## src/rtl/fft_sched_pkg.sv

```systemverilog
// Shared types and elaboration-time helpers for the FFT butterfly scheduler.
package fft_sched_pkg;

  // Widest transform supported (2^10 points); bounds the bit-reverse helper.
  localparam int MAX_N_LOG2 = 10;

  typedef enum logic [1:0] {
    IDLE  = 2'd0,
    RUN   = 2'd1,
    DRAIN = 2'd2,
    DONE  = 2'd3
  } state_t;

  // Cycles from issue to write-back: one registered RAM read plus the butterfly.
  function automatic int pipe_depth(input int bfly_lat);
    return 1 + bfly_lat;
  endfunction

  // ceil(log2(n)), never below 1, so a stage index always has at least one bit.
  function automatic int stage_width(input int n_log2);
    int w;
    w = 1;
    for (int i = 1; i < 16; i++) begin
      if ((1 << i) < n_log2) w = i + 1;
    end
    return w;
  endfunction

  // Reverse the low 'width' bits of v; bits above 'width' come back as zero.
  function automatic logic [MAX_N_LOG2-1:0] bitrev(input logic [MAX_N_LOG2-1:0] v,
                                                   input int width);
    logic [MAX_N_LOG2-1:0] r;
    r = '0;
    for (int i = 0; i < MAX_N_LOG2; i++) begin
      if (i < width) r[i] = v[width-1-i];
    end
    return r;
  endfunction

endpackage

```

## src/rtl/fft_addr_gen.sv

```systemverilog
// Combinational radix-2 DIT address generator: (stage, k) -> operand pair and twiddle index.
module fft_addr_gen
  import fft_sched_pkg::*;
#(
  parameter int N_LOG2 = 5,
  parameter int SW     = 3
) (
  input  logic [SW-1:0]     stage,
  input  logic [N_LOG2-2:0] k,
  output logic [N_LOG2-1:0] addr_a,
  output logic [N_LOG2-1:0] addr_b,
  output logic [N_LOG2-2:0] tw_addr
);

  localparam int AW = N_LOG2;
  localparam int KW = N_LOG2 - 1;

  logic [AW-1:0] span;
  logic [KW-1:0] pos_mask;
  logic [KW-1:0] pos;
  logic [KW-1:0] grp;
  logic [SW-1:0] tw_shift;

  // In the last stage 1<<stage wraps to 0 in KW bits, so the mask becomes all ones as required.
  always_comb begin
    span     = AW'(1) << stage;
    pos_mask = (KW'(1) << stage) - KW'(1);
    pos      = k & pos_mask;
    grp      = k >> stage;
    addr_a   = ({grp, 1'b0} << stage) | {1'b0, pos};
    addr_b   = addr_a + span;
    tw_shift = SW'(N_LOG2 - 1) - stage;
    tw_addr  = pos << tw_shift;
  end

endmodule

```

## src/rtl/fft_bfly_scheduler.sv

```systemverilog
// Issue sequencer for an in-place radix-2 DIT FFT: read addresses, twiddle index,
// operand-valid/precision alignment and delayed write-back addresses.
// Optional macro FFT_SCHED_BITREV_EN: bit-reverse stage-0 read addresses so input
// can be stored in natural order (write-back addresses are never reversed).
module fft_bfly_scheduler
  import fft_sched_pkg::*;
#(
  parameter int                N_LOG2         = 5,
  parameter int                BFLY_LAT       = 1,
  parameter logic [N_LOG2-1:0] STAGE_FP8_MASK = '1,
  localparam int               SW             = stage_width(N_LOG2)
) (
  input  logic              clk,
  input  logic              rst,
  input  logic              start,
  output logic              busy,
  output logic              done,
  output logic              rd_en,
  output logic [N_LOG2-1:0] rd_addr_a,
  output logic [N_LOG2-1:0] rd_addr_b,
  output logic [N_LOG2-2:0] tw_addr,
  output logic              bfly_valid,
  output logic              bfly_fp8,
  output logic              wr_en,
  output logic [N_LOG2-1:0] wr_addr_x,
  output logic [N_LOG2-1:0] wr_addr_y,
  output logic [SW-1:0]     stage
);

  localparam int            PIPE       = pipe_depth(BFLY_LAT);
  localparam int            KW         = N_LOG2 - 1;
  localparam logic [SW-1:0] LAST_STAGE = SW'(N_LOG2 - 1);
  localparam logic [2:0]    DRAIN_LAST = 3'(PIPE - 1);

  state_t          state_reg, state_next;
  logic [SW-1:0]   stage_reg, stage_next;
  logic [KW-1:0]   k_reg, k_next;
  logic [2:0]      drain_reg, drain_next;

  logic            issue;
  logic [N_LOG2-1:0] gen_a, gen_b;
  logic [KW-1:0]   gen_tw;
  logic [N_LOG2-1:0] nat_a, nat_b;

  logic            bfly_valid_reg, bfly_fp8_reg;

  logic            dl_valid [PIPE];
  logic [N_LOG2-1:0] dl_a   [PIPE];
  logic [N_LOG2-1:0] dl_b   [PIPE];

  fft_addr_gen #(
    .N_LOG2(N_LOG2),
    .SW    (SW)
  ) u_addr_gen (
    .stage  (stage_reg),
    .k      (k_reg),
    .addr_a (gen_a),
    .addr_b (gen_b),
    .tw_addr(gen_tw)
  );

  // FSM state, stage, butterfly index and drain counter registers.
  always_ff @(posedge clk) begin
    if (rst) begin
      state_reg <= IDLE;
      stage_reg <= '0;
      k_reg     <= '0;
      drain_reg <= '0;
    end else begin
      state_reg <= state_next;
      stage_reg <= stage_next;
      k_reg     <= k_next;
      drain_reg <= drain_next;
    end
  end

  // Next-state logic: one butterfly per RUN cycle, PIPE-cycle DRAIN between stages.
  always_comb begin
    state_next = state_reg;
    stage_next = stage_reg;
    k_next     = k_reg;
    drain_next = drain_reg;
    case (state_reg)
      IDLE, DONE: begin
        if (start) begin
          state_next = RUN;
          stage_next = '0;
          k_next     = '0;
        end else if (state_reg == DONE) begin
          state_next = IDLE;
        end
      end
      RUN: begin
        if (&k_reg) begin
          state_next = DRAIN;
          k_next     = '0;
          drain_next = '0;
        end else begin
          k_next = k_reg + KW'(1);
        end
      end
      DRAIN: begin
        if (drain_reg == DRAIN_LAST) begin
          if (stage_reg == LAST_STAGE) begin
            state_next = DONE;
          end else begin
            state_next = RUN;
            stage_next = stage_reg + SW'(1);
          end
        end else begin
          drain_next = drain_reg + 3'd1;
        end
      end
      default: state_next = IDLE;
    endcase
  end

  // Issue-side outputs; addresses are forced to zero outside RUN.
  always_comb begin
    issue = (state_reg == RUN);
    nat_a = issue ? gen_a : '0;
    nat_b = issue ? gen_b : '0;
`ifdef FFT_SCHED_BITREV_EN
    if (issue && stage_reg == '0) begin
      rd_addr_a = N_LOG2'(bitrev(MAX_N_LOG2'(gen_a), N_LOG2));
      rd_addr_b = N_LOG2'(bitrev(MAX_N_LOG2'(gen_b), N_LOG2));
    end else begin
      rd_addr_a = nat_a;
      rd_addr_b = nat_b;
    end
`else
    rd_addr_a = nat_a;
    rd_addr_b = nat_b;
`endif
    rd_en   = issue;
    tw_addr = issue ? gen_tw : '0;
    busy    = (state_reg == RUN) || (state_reg == DRAIN);
    done    = (state_reg == DONE);
    stage   = stage_reg;
  end

  // Operands land at the butterfly one cycle after the RAM/ROM read strobe.
  always_ff @(posedge clk) begin
    if (rst) begin
      bfly_valid_reg <= 1'b0;
      bfly_fp8_reg   <= 1'b0;
    end else begin
      bfly_valid_reg <= issue;
      bfly_fp8_reg   <= issue & STAGE_FP8_MASK[stage_reg];
    end
  end

  assign bfly_valid = bfly_valid_reg;
  assign bfly_fp8   = bfly_fp8_reg;

  // Head of the write-back delay line takes the un-reversed pair being issued.
  always_ff @(posedge clk) begin
    if (rst) begin
      dl_valid[0] <= 1'b0;
      dl_a[0]     <= '0;
      dl_b[0]     <= '0;
    end else begin
      dl_valid[0] <= issue;
      dl_a[0]     <= nat_a;
      dl_b[0]     <= nat_b;
    end
  end

  generate
    for (genvar gi = 1; gi < PIPE; gi++) begin : g_dl
      // Remaining delay-line taps; reset drops anything in flight.
      always_ff @(posedge clk) begin
        if (rst) begin
          dl_valid[gi] <= 1'b0;
          dl_a[gi]     <= '0;
          dl_b[gi]     <= '0;
        end else begin
          dl_valid[gi] <= dl_valid[gi-1];
          dl_a[gi]     <= dl_a[gi-1];
          dl_b[gi]     <= dl_b[gi-1];
        end
      end
    end
  endgenerate

  assign wr_en     = dl_valid[PIPE-1];
  assign wr_addr_x = dl_a[PIPE-1];
  assign wr_addr_y = dl_b[PIPE-1];

endmodule

```

## config.mk

```make
export PLATFORM = asap7
export DESIGN_NAME = fft_bfly_scheduler
export DESIGN_NICKNAME = d
export VERILOG_FILES = /design/src/rtl/fft_sched_pkg.sv /design/src/rtl/fft_addr_gen.sv /design/src/rtl/fft_bfly_scheduler.sv
export SDC_FILE = /design/constraint.sdc
export NUM_CORES = 1
export LEC_CHECK = 0
export BUFFER_PORTS_ARGS = -buffer_cell BUFx2_ASAP7_75t_R
export CAP_MARGIN = 5
export CORE_ASPECT_RATIO = 1.75
export CORE_MARGIN = 2
export CORE_UTILIZATION = 55
export CORNER = WC
export CTS_BUF_LIST = BUFx2_ASAP7_75t_R
export CTS_CLUSTER_DIAMETER = 10
export DETAILED_ROUTE_END_ITERATION = 16
export HOLD_SLACK_MARGIN = 15.0
export PLACE_DENSITY_LB_ADDON = 0.2
export SYNTH_ARGS = -nofsm -noshare
export SYNTH_HDL_FRONTEND = slang
export SYNTH_HIERARCHICAL = 1
export SYNTH_MINIMUM_KEEP_SIZE = 0
export SYNTH_SLANG_ARGS = --single-unit
```

## constraint.sdc

```tcl
# times in ps, capacitances in fF
create_clock -name clk -period 631 [get_ports clk]
set_input_delay 0 -clock clk [delete_from_list [all_inputs] [get_ports clk]]
set_output_delay 0 -clock clk [all_outputs]
set_load 3 [all_outputs]
```

==> flow_metrics.env, run 1 <==
export IMPL_worst_setup_path_type="flop to output pin"
export IMPL_combPwrFrac=0.089
export IMPL_clk_path_buf_depth=2
export IMPL_syn_to_final_growth_pct=16.75
export IMPL_cp_max_fo=13
export IMPL_crit_chain="INVx1 -> NOR2x1 -> AND2x2 -> AO32x1 -> AND3x1 -> BUFx2"
export IMPL_fin_area_sq_um=28.46
export IMPL_wirelength_um=478
export IMPL_slew_viol_final=0
export IMPL_firstDrtPassIters=4
export IMPL_die_h_um=12.81
export IMPL_seq_area_frac_synth=0.4067
export IMPL_core_area_sq_um=42.92
export IMPL_path_clk_slew_ps=54
export IMPL_synth_nets=203
export IMPL_synth_most_common_cell="DFFHQNx1"
export IMPL_synthArstFlopShare=0
export IMPL_die_area_sq_um=115.7
export IMPL_start_util=0.5679
export IMPL_ys_ff_latch=34
export IMPL_hp_class="primary input to flop"
export IMPL_yosys_warnings=33
export IMPL_cpMaxStageDelayCell="DFFHQNx1"
export IMPL_seqPwrFrac=0.604
export IMPL_grt_max_degree=21
export IMPL_io_pins=36
export IMPL_critical_path_max_stage_delay_ps=110
export IMPL_switching_power_uw=22.81
export IMPL_fill_cells=240
export IMPL_dp_hpwl_um=379
export IMPL_cts_htree_levels=2
export IMPL_clock_latency_ps=79
export IMPL_highest_layer="M5"
export IMPL_yosys_top_cells_count="DFFHQNx1 (34), INVx1 (27), AND3x1 (21)"
export IMPL_tns_ps=0
export IMPL_outcome="finished clean"
export IMPL_p_leak_uw=0.3952
export IMPL_antenna_cells=0
export IMPL_via_per_inst=5.875
export IMPL_syn_inst=200
export IMPL_netlist_top_cells_area="DFFHQNx1 (41%), AND3x1 (7.5%), AND2x2 (7.2%)"
export IMPL_groute_usage_overall=0.05174
export IMPL_drc=0
export IMPL_drt_iter0_drc=40
export IMPL_p_int_uw=61.68
export IMPL_cp_start_kind="flop"
export IMPL_drive_gt1_frac=0.3906
export IMPL_nNetsFinal=235
export IMPL_switching_share=0.2687
export IMPL_syn_cell_area_sq_um=24.38
export IMPL_netlist_area_leader_share=0.4067
export IMPL_wl_m4_um=51
export IMPL_synth_top_area_cell="DFFHQNx1"
export IMPL_ys_types=29
export IMPL_grt_pass1_wl_um=768
export IMPL_cts_tree="done"
export IMPL_cts_root_buf="BUFx2"
export IMPL_slew_headroom=0.3514
export IMPL_dpl_cell_area_sq_um=27.48
export IMPL_crit_path_end_kind="output pin"
export IMPL_clockPowerShare=0.307
export IMPL_vias=1745
export IMPL_numClockSinks=34
export IMPL_wl_m2_um=156
export IMPL_post_route_min_period_ps=508.7
export IMPL_fin_skew_ps=9.163
export IMPL_rsz0062_at_grt="false"
export IMPL_wl_per_cell_um=1.609
export IMPL_ys_flop_type="DFFHQNx1"
export IMPL_cp_required_ps=631
export IMPL_max_clock_freq_mhz=1966
export IMPL_io_buffers=35
export IMPL_hold_viol=0
export IMPL_grt_overflow=0
export IMPL_r2r_slack_ps=187
export IMPL_grt_pass1_vias=1642
export IMPL_cts_buffers=5
export IMPL_tightest_slew_ps=207.6
export IMPL_cap_violations=0
export IMPL_powerDensity_nw_per_um2=2983
export IMPL_finalSetupViolations=0
export IMPL_chipWidth_um=9.032
export IMPL_dr_wl_m3_um=254
export IMPL_gp_congestion=0.5735
export IMPL_arrival_ps=509
export IMPL_ant_nets=0
export IMPL_vdd_drop_max_uv=1604
export IMPL_syn_avg_cell_area_sq_um=0.1219
export IMPL_fin_crit_sh=0.8062
export IMPL_num_rows=32
==> metrics by stage <==
step / total power, uW / hold slack (ps) / instances / setup WS (ps) / utilization
after floorplan: 59.65 / 36.30 / 200 / 260.8 / -
after detailed placement: 60.60 / 68.47 / 284 / 200.7 / 0.6403
after global routing: 87.65 / 16.60 / 297 / 105.1 / 0.6630
after global placement: 60.48 / 69.00 / 284 / 214.0 / 0.6403
final: 84.89 / 22.11 / 297 / 122.3 / 0.6630
after CTS: 85.43 / 19.49 / 297 / 128.3 / 0.6630
==> cell families (layout without fill, tap and decap cells) <==
group / count (synthesis) / count (layout) / synth area share
simple gates: 86 / 86 / 0.3218
buf+inv: 44 / 77 / 0.1077
flops: 34 / 34 / 0.4067
compound gates: 33 / 33 / 0.1453
xor+xnor: 2 / 2 / 0.01316
fa+ha+maj: 1 / 1 / 0.005383
==> layout by cell type (no fill, tap or decap) <==
cell type	count
OA22x2	2
AO221x1	1
AO32x1	4
BUFx2	46
DFFHQNx1	34
AO211x2	1
AND4x2	4
AOI21x1	2
NOR2x1	19
INVx1	27
XOR2x2	1
MAJx2	1
NAND2x1	5
OR4x2	1
INVx5	1
INVx3	2
OA21x2	5
OAI22x1	1
AND2x4	2
OR2x2	2
AND3x1	21
AND2x2	20
OR3x1	9
OA211x2	1
XNOR2x2	1
AND4x1	2
AO21x1	16
INVx2	1
AND5x1	1
==> routing by layer <==
layer  global-route usage  up-vias
M7                      0        -
M3                 0.1151      108
M4                0.02856       24
M1                      -      715
M6                      0        0
M5                0.01807        0
M2                0.08775      898
==> critical path: cells and delay by family, from the launching register on <==
kind / cells / cell delay, ps
flip-flops: 1 / 110
buffers and inverters: 2 / 126
AO/OA/AOI/OAI: 1 / 45
AND/OR/NAND/NOR: 3 / 147
==> timing repair <==
action,4_1_cts,5_1_grt
hold buffers,5,0
setup buffers,0,0
endpoints found under the hold margin,19,0
resized for setup,0,0
==> final timing paths <==
path,end,depth (start not counted),startpoint
max,tw_addr[2],6,stage[1]$_SDFFE_PP0P_
min,state_reg[0]$_SDFFE_PP0P_,4,start
max reg2reg,k_reg[2]$_SDFFE_PP0P_,5,state_reg[0]$_SDFFE_PP0P_
min reg2reg,dl_b[1][0]$_SDFF_PP0_,1,dl_b[0][0]$_SDFF_PP0_
==> layout make-up <==
type	instances	area, sq um	share of cell area
timing repair buffer	41	2.989	0.1050
multi-input combinational	122	11.84	0.4160
sequential	34	9.914	0.3484
clock buffer	5	0.3645	0.01281
clock inverter	3	0.2479	0.008709
tap	64	1.866	0.06557
inverter	28	1.239	0.04355
==> power by group through the flow <==
| stage | clock [uW] | sequential (uW) | combinational, uW |
|---|---|---|---|
| 2_1_floorplan | 0 | 53.1 | 6.50 |
| 3_3_place_gp | 0 | 53.4 | 7.09 |
| 3_5_place_dp | 0 | 53.4 | 7.17 |
| 4_1_cts | 26.6 | 51.2 | 7.61 |
| 5_1_grt | 28.4 | 51.3 | 7.98 |
| 6_report | 26.1 | 51.2 | 7.58 |
(Power assumes the default switching activity.)
==> run 2, diff against run 1 <==
- clock period: 631 -> 520 ps (I/O delays scaled with it)
==> flow_metrics.env, run 2 (synthesis gave the netlist of run 1 again) <==
export IMPL_max_clock_freq_mhz=2015
export IMPL_critPathBufInv=2
export IMPL_drc=0
export IMPL_grt_pass1_vias=1741
export IMPL_start_util=0.5679
export IMPL_final_cell_mix="BUFx2 (48), DFFHQNx1 (34), INVx1 (27)"
export IMPL_cts_root_buf="BUFx2"
export IMPL_cp_start_kind="flop"
export IMPL_r2r_start="stage[0]$_SDFFE_PP0P_"
export IMPL_r2r_cells=5
export IMPL_grt_overflow=0
export IMPL_die_h_um=12.81
export IMPL_cap_violations=0
export IMPL_post_route_min_period_ps=496.2
export IMPL_layout_commonest_cell="BUFx2"
export IMPL_nNetsFinal=237
export IMPL_tightest_slew_ps=139.8
export IMPL_die_area_sq_um=115.7
export IMPL_hold_buffers=6
export IMPL_cts_setup_buffers=0
export IMPL_fin_skew_ps=8.137
export IMPL_combPwrFrac=0.091
export IMPL_num_rows=32
export IMPL_wirelength_um=496
export IMPL_firstDrtPassIters=3
export IMPL_outcome="finished clean"
export IMPL_hold_path_startpoint="start"
export IMPL_fin_area_sq_um=28.61
export IMPL_clk_path_buf_depth=2
export IMPL_crit_path_end_kind="output pin"
export IMPL_drt_iter0_drc=59
export IMPL_switching_power_uw=27.82
export IMPL_gp_congestion=0.5449
export IMPL_cts_tree="done"
export IMPL_p_leak_uw=0.3985
export IMPL_dp_hpwl_um=390
export IMPL_vdd_drop_max_uv=1983
export IMPL_drive_gt1_frac=0.3957
export IMPL_core_area_sq_um=42.92
export IMPL_r2r_slack_ps=130
export IMPL_groute_usage_overall=0.05380
export IMPL_worst_setup_path_type="flop to output pin"
export IMPL_switching_share=0.2696
export IMPL_crit_family="simple AND/OR/NAND/NOR gates"
export IMPL_hold_viol=0
export IMPL_ant_nets=0
export IMPL_clockPowerShare=0.307
export IMPL_critical_path_max_stage_delay_ps=110
export IMPL_wl_per_cell_um=1.659
export IMPL_seqPwrFrac=0.602
export IMPL_finalSetupViolations=0
export IMPL_slew_headroom=0.5631
export IMPL_tns_ps=0
export IMPL_grt_max_degree=21
export IMPL_hold_path_endpoint="state_reg[0]$_SDFFE_PP0P_"
export IMPL_powerDensity_nw_per_um2=3607
export IMPL_slew_viol_final=0
export IMPL_fin_crit_sh=0.9543
export IMPL_antenna_cells=0
export IMPL_cts_buffers=5
export IMPL_clock_latency_ps=78
export IMPL_crit_chain="INVx1 -> NOR2x1 -> AND2x2 -> AO32x1 -> AND3x1 -> BUFx2"
export IMPL_io_buffers=35
export IMPL_hp_class="primary input to flop"
export IMPL_numClockSinks=34
export IMPL_rsz0062_at_grt="false"
export IMPL_arrival_ps=496
export IMPL_place_inst=285
export IMPL_fill_cells=237
export IMPL_syn_to_final_growth_pct=17.34
export IMPL_cp_max_fo=13
export IMPL_power_uw=103.2
export IMPL_grt_pass1_wl_um=808
export IMPL_vias=1771
export IMPL_path_clk_slew_ps=53
export IMPL_p_int_uw=74.97
export IMPL_chipWidth_um=9.032
export IMPL_min_path_cells=4
export IMPL_cts_htree_levels=2
export IMPL_cpMaxStageDelayCell="DFFHQNx1"
export IMPL_via_per_inst=5.923
export IMPL_cts_resized=0
export IMPL_reg2reg_to="stage[2]$_SDFFE_PP0P_"
export IMPL_dpl_cell_area_sq_um=27.56
export IMPL_io_pins=36
export IMPL_cp_required_ps=520
export IMPL_fin_cells=299
run 2: cell types whose count changed in the layout (fill, tap and decap cells not counted), sizes merged:
cell,delta
BUF,+2
run 2: power by group through the flow:
stage	Clock, uW	Sequential (uW)	Combinational (uW)
final	31.7	62.1	9.36
after global routing	33.9	62.2	9.85
after CTS	32.2	62.1	9.36
after detailed placement	0	64.8	8.79
after global placement	0	64.8	8.66
after floorplan	0	64.5	7.83
run 2: area by class of cell:
cell class | count | area [sq um] | area share
inverters | 28 | 1.239 | 0.04332
clock buffers | 5 | 0.3645 | 0.01274
multi-input cells | 122 | 11.84 | 0.4139
repair buffers | 43 | 3.135 | 0.1096
well taps | 64 | 1.866 | 0.06524
flip-flops and latches | 34 | 9.914 | 0.3466
clock inverters | 3 | 0.2479 | 0.008665
run 2: worst max-delay path by stage:
stage	from	endpoint	slack, ps	cells after the start
after floorplan	stage[0]$_SDFFE_PP0P_	stage[2]$_SDFFE_PP0P_	150	6
after global placement	stage[1]$_SDFFE_PP0P_	tw_addr[2]	140	6
after detailed placement	stage[1]$_SDFFE_PP0P_	tw_addr[2]	126	6
after CTS	stage[1]$_SDFFE_PP0P_	tw_addr[2]	28	6
after global routing	stage[1]$_SDFFE_PP0P_	tw_addr[2]	4	6
final	stage[1]$_SDFFE_PP0P_	tw_addr[2]	24	6
run 2: worst register-to-register path: stages (launching register included):
cell and delay (ps):
DFFHQNx1 111, INVx1 70, OR3x1 69, AO221x1 55, NAND2x1 29, AO32x1 40
run 2: metal layers:
metal,track usage,wire (um)
M6,0,0
M3,0.1175,263
M7,0,0
M4,0.02892,50
M2,0.09439,162
M5,0.01912,19
run 2: through the flow:
stage	hold slack (ps)	util	worst slack (ps)
after global placement	68.26	0.6420	139.9
after global routing	20.38	0.6664	3.577
final	21.84	0.6664	23.77
after CTS	20.59	0.6664	28.38
after detailed placement	70.28	0.6420	125.6
after floorplan	36.30	-	149.8
==> run 3, diff against run 2 <==
- MAX_ROUTING_LAYER: not set -> M5
==> flow_metrics.env, run 3 (synthesis gave the netlist of run 1 again) <==
export IMPL_cts_resized=0
export IMPL_powerDensity_nw_per_um2=3611
export IMPL_rsz0062_at_grt="false"
export IMPL_hold_ws_ps=22.39
export IMPL_cp_start_kind="flop"
export IMPL_clk_path_buf_depth=2
export IMPL_dp_hpwl_um=375.4
export IMPL_tightest_slew_ps=135.4
export IMPL_antenna_cells=0
export IMPL_io_buffers=35
export IMPL_cts_buffers=5
export IMPL_cts_htree_levels=2
export IMPL_gp_congestion=0.6009
export IMPL_wl_per_cell_um=1.585
export IMPL_setup_ws_ps=28.75
export IMPL_num_rows=32
export IMPL_groute_usage_overall=0.06707
export IMPL_drt_iter0_drc=39
export IMPL_via_per_inst=5.863
export IMPL_slew_headroom=0.5770
export IMPL_layout_commonest_cell="BUFx2"
export IMPL_grt_pass1_wl_um=772
export IMPL_dr_wl_m3_um=245
export IMPL_worst_setup_path_type="flop to output pin"
export IMPL_max_clock_freq_mhz=2036
export IMPL_slew_viol_final=0
export IMPL_cts_root_buf="BUFx2"
export IMPL_cp_max_fo=13
export IMPL_die_area_sq_um=115.7
export IMPL_io_pins=36
export IMPL_seqCellArea_sq_um=9.914
export IMPL_numClockSinks=34
export IMPL_firstDrtPassIters=2
export IMPL_grt_overflow=0
export IMPL_hold_buffers=6
export IMPL_hold_path_startpoint="start"
export IMPL_cts_setup_buffers=0
export IMPL_fin_crit_sh=0.9447
export IMPL_tns_ps=0
export IMPL_wirelength_um=474
export IMPL_place_inst=285
export IMPL_cp_required_ps=520
export IMPL_fin_cells=299
export IMPL_drc=0
export IMPL_hp_class="primary input to flop"
export IMPL_min_path_cells=4
export IMPL_syn_to_final_growth_pct=17.34
export IMPL_r2r_cells=5
export IMPL_fin_skew_ps=8.170
export IMPL_grt_max_degree=21
export IMPL_core_area_sq_um=42.92
export IMPL_post_route_min_period_ps=491.3
export IMPL_p_leak_uw=0.3985
export IMPL_post_place_ws_ps=130.2
export IMPL_start_util=0.5679
export IMPL_final_cell_mix="BUFx2 (48), DFFHQNx1 (34), INVx1 (27)"
export IMPL_nNetsFinal=237
export IMPL_vias=1753
export IMPL_crit_path_end_kind="output pin"
export IMPL_hold_path_endpoint="state_reg[0]$_SDFFE_PP0P_"
export IMPL_path_clk_slew_ps=55
export IMPL_chipWidth_um=9.032
export IMPL_wl_m4_um=53
export IMPL_r2r_slack_ps=130
export IMPL_hold_viol=0
export IMPL_cap_violations=0
export IMPL_cts_tree="done"
export IMPL_vdd_drop_max_uv=1680
export IMPL_wl_m2_um=153
export IMPL_fill_cells=244
export IMPL_outcome="finished clean"
export IMPL_finalSetupViolations=0
export IMPL_r2r_start="stage[0]$_SDFFE_PP0P_"
export IMPL_arrival_ps=491
export IMPL_clock_latency_ps=78
export IMPL_grt_pass1_vias=1753
export IMPL_reg2reg_to="stage[2]$_SDFFE_PP0P_"
export IMPL_power_uw=103.3
export IMPL_ant_nets=0
export IMPL_multi_input_area_sq_um=11.84
export IMPL_drive_gt1_frac=0.3957
export IMPL_die_h_um=12.81
-- run 3: cell counts in the layout (fill, tap and decap cells not counted) --
Identical to the previous run, type by type.
-- run 3: metrics by stage --
| stage | area [sq um] | util |
|---|---|---|
| 5_1_grt | 28.61 | 0.6664 |
| 4_1_cts | 28.61 | 0.6664 |
| 6_report | 28.61 | 0.6664 |
| 3_3_place_gp | 27.56 | 0.6420 |
| 2_1_floorplan | 24.38 | - |
| 3_5_place_dp | 27.56 | 0.6420 |
-- run 3: worst max-delay path, stage by stage (launching register included) --
cell	delay (ps)
DFFHQNx1	109
INVx1	81
NOR2x1	64
AND2x2	50
AO32x1	45
AND3x1	26
BUFx2	37
-- run 3: report_power, final --
part | internal [uW] | total [uW] | switching [uW]
logic | 3.52 | 9.30 | 5.48
clock network | 10.1 | 31.8 | 21.7
registers | 61.4 | 62.2 | 0.717
-- run 3: routing by layer --
metal | part of all wire | up-vias | GRT usage
M1 | - | 720 | -
M2 | 0.32 | 915 | 0.08801
M3 | 0.52 | 93 | 0.1105
M4 | 0.11 | 25 | 0.03109
M5 | 0.044 | 0 | 0.02051
M6 | 0 | 0 | -
M7 | 0 | - | -
-- run 3: final cells by class --
cell class	count	area share
Sequential cell	34	0.3466
Inverter	28	0.04332
Tap cell	64	0.06524
Clock buffer	5	0.01274
Timing Repair Buffer	43	0.1096
Multi-Input combinational cell	122	0.4139
Clock inverter	3	0.008665
-- run 3: worst max-delay path by stage --
stage               slack [ps]             startpoint  cells after the start                    end
finish                      29  stage[1]$_SDFFE_PP0P_                      6             tw_addr[2]
floorplan                  150  stage[0]$_SDFFE_PP0P_                      6  stage[2]$_SDFFE_PP0P_
global placement           140  stage[1]$_SDFFE_PP0P_                      6             tw_addr[2]
global route                11  stage[0]$_SDFFE_PP0P_                      6             tw_addr[2]
CTS                         32  stage[1]$_SDFFE_PP0P_                      6             tw_addr[2]
detailed placement         130  stage[1]$_SDFFE_PP0P_                      6             tw_addr[2]
